$ cat src/rtl/led_periph_pkg.sv
// Shared definitions for the LED peripheral bus: register addresses,
// control values and the pattern-sequencer state encoding.
package led_periph_pkg;

  localparam logic [7:0] LED_NONE    = 8'h00;
  localparam logic [7:0] LED_CONTROL = 8'h01;
  localparam logic [7:0] LED_DATA_01 = 8'h02;
  localparam logic [7:0] LED_DATA_02 = 8'h03;

  localparam logic [7:0] CTRL_ON  = 8'h01;
  localparam logic [7:0] CTRL_OFF = 8'h00;

  localparam int PATTERN_W = 16;
  localparam int IDX_W     = 3;

  typedef enum logic [2:0] {
    IDLE,
    WR_HI,
    WR_LO,
    SHOW,
    BLANK
  } seq_state_t;

endpackage

$ cat src/rtl/led_pattern_rom.sv
// Fixed LED pattern table: 3-bit index to 16-bit pattern, purely combinational
// so any pattern source can register the result as it sees fit.
module led_pattern_rom
  import led_periph_pkg::*;
(
  input  logic [IDX_W-1:0]     idx,
  output logic [PATTERN_W-1:0] pattern
);

  always_comb begin
    // NOTE: assign every always_comb output before the case so no path leaves it unassigned (no latch).
    pattern = '0;
    case (idx)
      3'd0: pattern = 16'h0001;
      3'd1: pattern = 16'h0003;
      3'd2: pattern = 16'h0007;
      3'd3: pattern = 16'h000F;
      3'd4: pattern = 16'h00FF;
      3'd5: pattern = 16'h0FFF;
      3'd6: pattern = 16'hFFFF;
      3'd7: pattern = 16'hAAAA;
      default: pattern = '0;
    endcase
  end

endmodule

$ cat src/rtl/led_pattern_sequencer.sv
// Bus master that walks the pattern table, writing high byte, low byte, then
// holding the control register on for HOLD_CYCLES cycles per pattern.
module led_pattern_sequencer
  import led_periph_pkg::*;
#(
  parameter int NUM_PATTERNS = 8,
  parameter int HOLD_CYCLES  = 16,
  parameter int CNT_W        = $clog2(HOLD_CYCLES + 1)
) (
  input  logic             clk,
  input  logic             rst,
  input  logic             start,
  input  logic             stop,
  input  logic             loop_en,
  output logic [7:0]       data_address,
  output logic [7:0]       write_data,
  output logic             wr_en,
  output logic             busy,
  output logic             frame_done,
  output logic [IDX_W-1:0] pattern_idx
);

  localparam logic [IDX_W-1:0] LAST_IDX = IDX_W'(NUM_PATTERNS - 1);
  localparam logic [CNT_W-1:0] LAST_CNT = CNT_W'(HOLD_CYCLES - 1);

  seq_state_t            state, state_next;
  logic [CNT_W-1:0]      cnt, cnt_next;
  logic [IDX_W-1:0]      idx_next;
  logic [PATTERN_W-1:0]  pattern;
  logic [7:0]            addr_next, data_next;
  logic                  wr_next, busy_next, frame_done_next;

  // Looked up with the next index so the registered data matches the next state.
  led_pattern_rom u_rom (
    .idx     (idx_next),
    .pattern (pattern)
  );

  always_comb begin
    state_next = state;
    cnt_next   = cnt;
    idx_next   = pattern_idx;
    unique case (state)
      IDLE: begin
        idx_next = '0;
        if (start && !stop) state_next = WR_HI;
      end
      WR_HI: state_next = stop ? BLANK : WR_LO;
      WR_LO: begin
        if (stop) begin
          state_next = BLANK;
        end else begin
          state_next = SHOW;
          cnt_next   = '0;
        end
      end
      SHOW: begin
        if (stop) begin
          state_next = BLANK;
        end else if (cnt == LAST_CNT) begin
          if (pattern_idx != LAST_IDX) begin
            idx_next   = pattern_idx + IDX_W'(1);
            state_next = WR_HI;
          end else if (loop_en) begin
            idx_next   = '0;
            state_next = WR_HI;
          end else begin
            state_next = BLANK;
          end
        end else begin
          cnt_next = cnt + CNT_W'(1);
        end
      end
      BLANK: begin
        idx_next   = '0;
        state_next = IDLE;
      end
      default: state_next = IDLE;
    endcase
  end

  // Outputs are decoded from the next state and registered, so they change on
  // the same edge the transition is taken and never see inputs combinationally.
  always_comb begin
    addr_next       = LED_NONE;
    data_next       = 8'h00;
    wr_next         = 1'b0;
    frame_done_next = 1'b0;
    busy_next       = (state_next != IDLE);
    unique case (state_next)
      WR_HI: begin
        addr_next = LED_DATA_01;
        data_next = pattern[15:8];
        wr_next   = 1'b1;
      end
      WR_LO: begin
        addr_next = LED_DATA_02;
        data_next = pattern[7:0];
        wr_next   = 1'b1;
      end
      SHOW: begin
        addr_next       = LED_CONTROL;
        data_next       = CTRL_ON;
        wr_next         = 1'b1;
        frame_done_next = (cnt_next == LAST_CNT);
      end
      BLANK: begin
        addr_next = LED_CONTROL;
        data_next = CTRL_OFF;
        wr_next   = 1'b1;
      end
      default: ;
    endcase
  end

  always_ff @(posedge clk or posedge rst) begin
    if (rst) begin
      state        <= IDLE;
      cnt          <= '0;
      pattern_idx  <= '0;
      data_address <= LED_NONE;
      write_data   <= 8'h00;
      wr_en        <= 1'b0;
      busy         <= 1'b0;
      frame_done   <= 1'b0;
    end else begin
      // NOTE: sequential state uses non-blocking assignment so every flop samples pre-edge values.
      state        <= state_next;
      cnt          <= cnt_next;
      pattern_idx  <= idx_next;
      data_address <= addr_next;
      write_data   <= data_next;
      wr_en        <= wr_next;
      busy         <= busy_next;
      frame_done   <= frame_done_next;
    end
  end

endmodule

$ cat config.mk
export PLATFORM = asap7
export DESIGN_NAME = led_pattern_sequencer
export DESIGN_NICKNAME = d
export VERILOG_FILES = /design/src/rtl/led_periph_pkg.sv /design/src/rtl/led_pattern_rom.sv /design/src/rtl/led_pattern_sequencer.sv
export SDC_FILE = /design/constraint.sdc
export NUM_CORES = 1
export LEC_CHECK = 0
export BUFFER_PORTS_ARGS = -buffer_cell BUFx2_ASAP7_75t_R
export CAP_MARGIN = 10
export CORE_MARGIN = 1.5
export CORE_UTILIZATION = 27
export CORNER = WC
export DETAILED_ROUTE_END_ITERATION = 10
export PLACE_DENSITY = 0.57
export SYNTH_ARGS = -nofsm -noshare
export SYNTH_HDL_FRONTEND = slang
export SYNTH_SLANG_ARGS = --single-unit
$ cat constraint.sdc
# times in ps, capacitances in fF
create_clock -name clk -period 1000 [get_ports clk]
set_clock_uncertainty 20 [all_clocks]
set_input_delay 100 -clock clk [delete_from_list [all_inputs] [get_ports clk]]
set_output_delay 100 -clock clk [all_outputs]
set_load 0.5 [all_outputs]
==> results.md <==
* Highest clock rate at 1872 MHz
* Seq/Total Area, Yosys at 41.71%
* Final worst-path cycle share at between 50 and 60%
* Hold Buf Count CTS at 0
* Worst path most repeated cell: OR4x1
* Critical path class: reg2reg
* Post-Syn Instances at 146
* Post-route setup slack at ~470 ps
* Internal power at between 30 and 40 uW
* Crit start category: register
* Total of max-cap violations at 0
* Fill count at about 360
* WL M3 at 148 microns
* DPL Wire Length at roughly 280 microns
* Mean Syn Cell Area at 0.1307 sq um
* DR DRC count at 0
* RePlAce Congestion at about 0.49
* First-pass GRT wire length at 571 microns
* Largest net degree at the start of global routing at 22
* Crit-path max cell delay at approximately 130 ps
* Worst min path class: in2async
* Crit path arrival time at 561 ps
* Initial DRC Count at 21
* Part of the power in registers at 46.5%
* H-tree levels at 1
* Routed vias/inst at 5.602
* Setup violators final at 0
* Area contributors post-synth: DFFASRHQNx1, INVx1, AND3x1
* Hold Fails Final Rpt at 0
* Final WL at about 350 microns
* Register area at ~8.0 sq um
* M4 wire len at 41 microns
* Area Overhead vs Synth at 17.50%
* Diode count at 0
* Rows at 30
* Antenna Violating Nets Remaining at 0
* FFs w/ async S/R, synth at 100.0%
* DRT Pass-1 Iters at 2
* Sw frac at 38.32%
* Num CTS Buffers at 3
* Rel. slew slack at about half
* Per-cell routed wire length at 1.432 microns
* CP cell instances: OR3x1 -> OR4x1 -> OR4x1 -> OA211x2 -> NAND2x1 -> OA222x2
* Root Driver: BUFx2
* Cell Area, Synth at 19.09 sq um
* Slew Limit Fails at 0
* Routed via count at 1350
* PwrDens at 2212 nW/um^2
* Starting Density at 28.15%
* PostCTS Resize Cnt at 0
* Yosys warnings at 1
* Status: finished clean
* M2 Routed Length at between 100 and 150 microns
* Clk sinks at 21
* Final core utilization at 33.08%
* # port buffers at 20
* Clk pwr share at 23.5%
* CP Max Fanout at 6
* Yosys reg bits at 21
* Post-CTS Repair Setup Buffers at 0
* Setup crit end kind: register
* Layout cell share with drive strength beyond 1 at between 20 and 30%
* Total power at between 40 and 50 uW
* CTS tree: built
* Max VDD drop at about 480 uV
* Synth cell count leaders: INVx1, DFFASRHQNx1, AND3x1, AO21x1, BUFx2
* Top cell type by total area after synthesis: DFFASRHQNx1
* Final global-route overflow total at 0
* Die width at 11.41 microns
* Final Net Count at 187
* Area taken by multi-input logic gates at 8.296 sq um
* Leak Pwr at 0.2175 uW
* Main synth FF type: DFFASRHQNx1
* Core area at approximately 68 sq um
* Longest Clk Path Bufs at 2
* Share of Yosys cell area claimed by the top area cell type at 41.71%
* Cell variety after synth at 32
* Worst Max-Slew Pin Slew at 153.8 ps
* Fin crit period at 534.3 ps
* Chip Height at 11.41 microns
* Count leader, synth: INVx1
* Combinational Power Share at between 30% and 40%
* Critical Path RT at 1027 ps
* Aggregate global-route resource usage at under 10%
* RSZ-0062 raised after global routing: false
* Dpl ws at 476.5 ps
* Clock latency on the worst-skew pair at around 70 ps
* CP max-delay cell: DFFASRHQNx1
* Number of global-route vias before repair at 1172
* Full die area at between 100 and 150 sq um
* Boundary pin count at 27
* Clock transition at path regs at around 57 ps
* Psw at 19.00 uW
* Setup TNS Final at 0 ps
==> metrics by stage <==
stage,cells,hold slack (ps),area [sq um]
after floorplan,171,84.59,20.18
after global placement,237,96.38,22.00
after detailed placement,237,95.72,22.00
after CTS,241,56.47,22.42
after global routing,241,58.60,22.42
final,241,55.58,22.42
==> final timing paths <==
kind | from | end | slack [ps] | cells past startpoint
worst max-delay path | cnt[0] | write_data[2] | 466 | 6
worst min-delay path | rst | data_address[1] | 56 | 3
worst max register to register | cnt[0] | write_data[2] | 466 | 6
worst min register to register | cnt[4] | cnt[4] | 95 | 1
max in group asynchronous | rst | cnt[0] | 864 | 3
min in group clk | stop | state[2] | 67 | 4
==> logic make-up (layout without fill, tap and decap cells) <==
| family | count (synthesis) | count (layout) | share of synthesized area [%] |
|---|---|---|---|
| AOI/OAI and AO/OA | 33 | 33 | 20.47 |
| xor gates and xnor gates | 1 | 1 | 0.8403 |
| DFF | 21 | 21 | 41.71 |
| buffers and inverters | 44 | 54 | 14.36 |
| other | 2 | 27 | 0.4584 |
| and+or+nand+nor | 45 | 45 | 22.15 |
==> worst max-delay path, delay by kind of cell, from the launching register on <==
family	cells	cell delay (ps)
and+or+nand+nor	4	231
AOI/OAI and AO/OA	2	128
DFF	1	131
==> power by group through the flow <==
stage | registers (uW) | clock network (uW) | logic [uW]
2_1_floorplan | 21.6 | 0 | 15.1
6_report | 23.1 | 11.6 | 14.9
3_5_place_dp | 23.4 | 0 | 15.1
3_3_place_gp | 23.5 | 0 | 15.1
5_1_grt | 23.4 | 12.5 | 16.0
4_1_cts | 23.0 | 11.9 | 15.0
==> registers in the layout, summed over array words and instances (netlist names) <==
name	flops
write_data	6
cnt	5
pattern_idx	3
state	3
data_address	2
busy	1
frame_done	1
==> area by class of cell <==
cell class              count  area share [%]
multi-input cells          79           37.00
clock buffers               4           1.886
tie cells                  27           5.267
repair buffers             21           6.827
flip-flops and latches     21           35.50
inverters                  29           5.722
well taps                  60           7.802
==> layer usage <==
layer  part of all wire, %  GRT usage (%)  up-vias
M7                       0              0        -
M1                       -              -      519
M5                     3.5          1.110        0
M2                      41          8.111      723
M3                      43          5.590       93
M6                       0              0        0
M4                      12          1.375       15
==> cell usage in the layout, fill, tap and decap left out <==
master | synthesis | final
AO31x2 | 1 | 1
OA21x2 | 7 | 7
OR3x1 | 6 | 6
AND3x1 | 10 | 10
OAI21x1 | 2 | 2
TIEHIx1 | 1 | 21
BUFx2 | 10 | 24
OA211x2 | 2 | 2
OA222x2 | 1 | 1
NOR2x1 | 3 | 3
NOR3x1 | 2 | 2
INVx1 | 28 | 28
OAI22x1 | 1 | 1
NAND2x1 | 6 | 6
XNOR2x2 | 1 | 1
AOI21x1 | 4 | 4
INVx2 | 1 | 1
AO21x1 | 10 | 10
OR4x1 | 3 | 3
AOI221x1 | 2 | 2
BUFx10 | 0 | 1
AND4x1 | 3 | 3
TIELOx1 | 1 | 6
AO32x1 | 1 | 1
AOI22x1 | 1 | 1
OR2x2 | 3 | 3
DFFASRHQNx1 | 21 | 21
AO221x2 | 1 | 1
AND5x1 | 2 | 2
AND2x2 | 7 | 7
(Power assumes the default switching activity.)
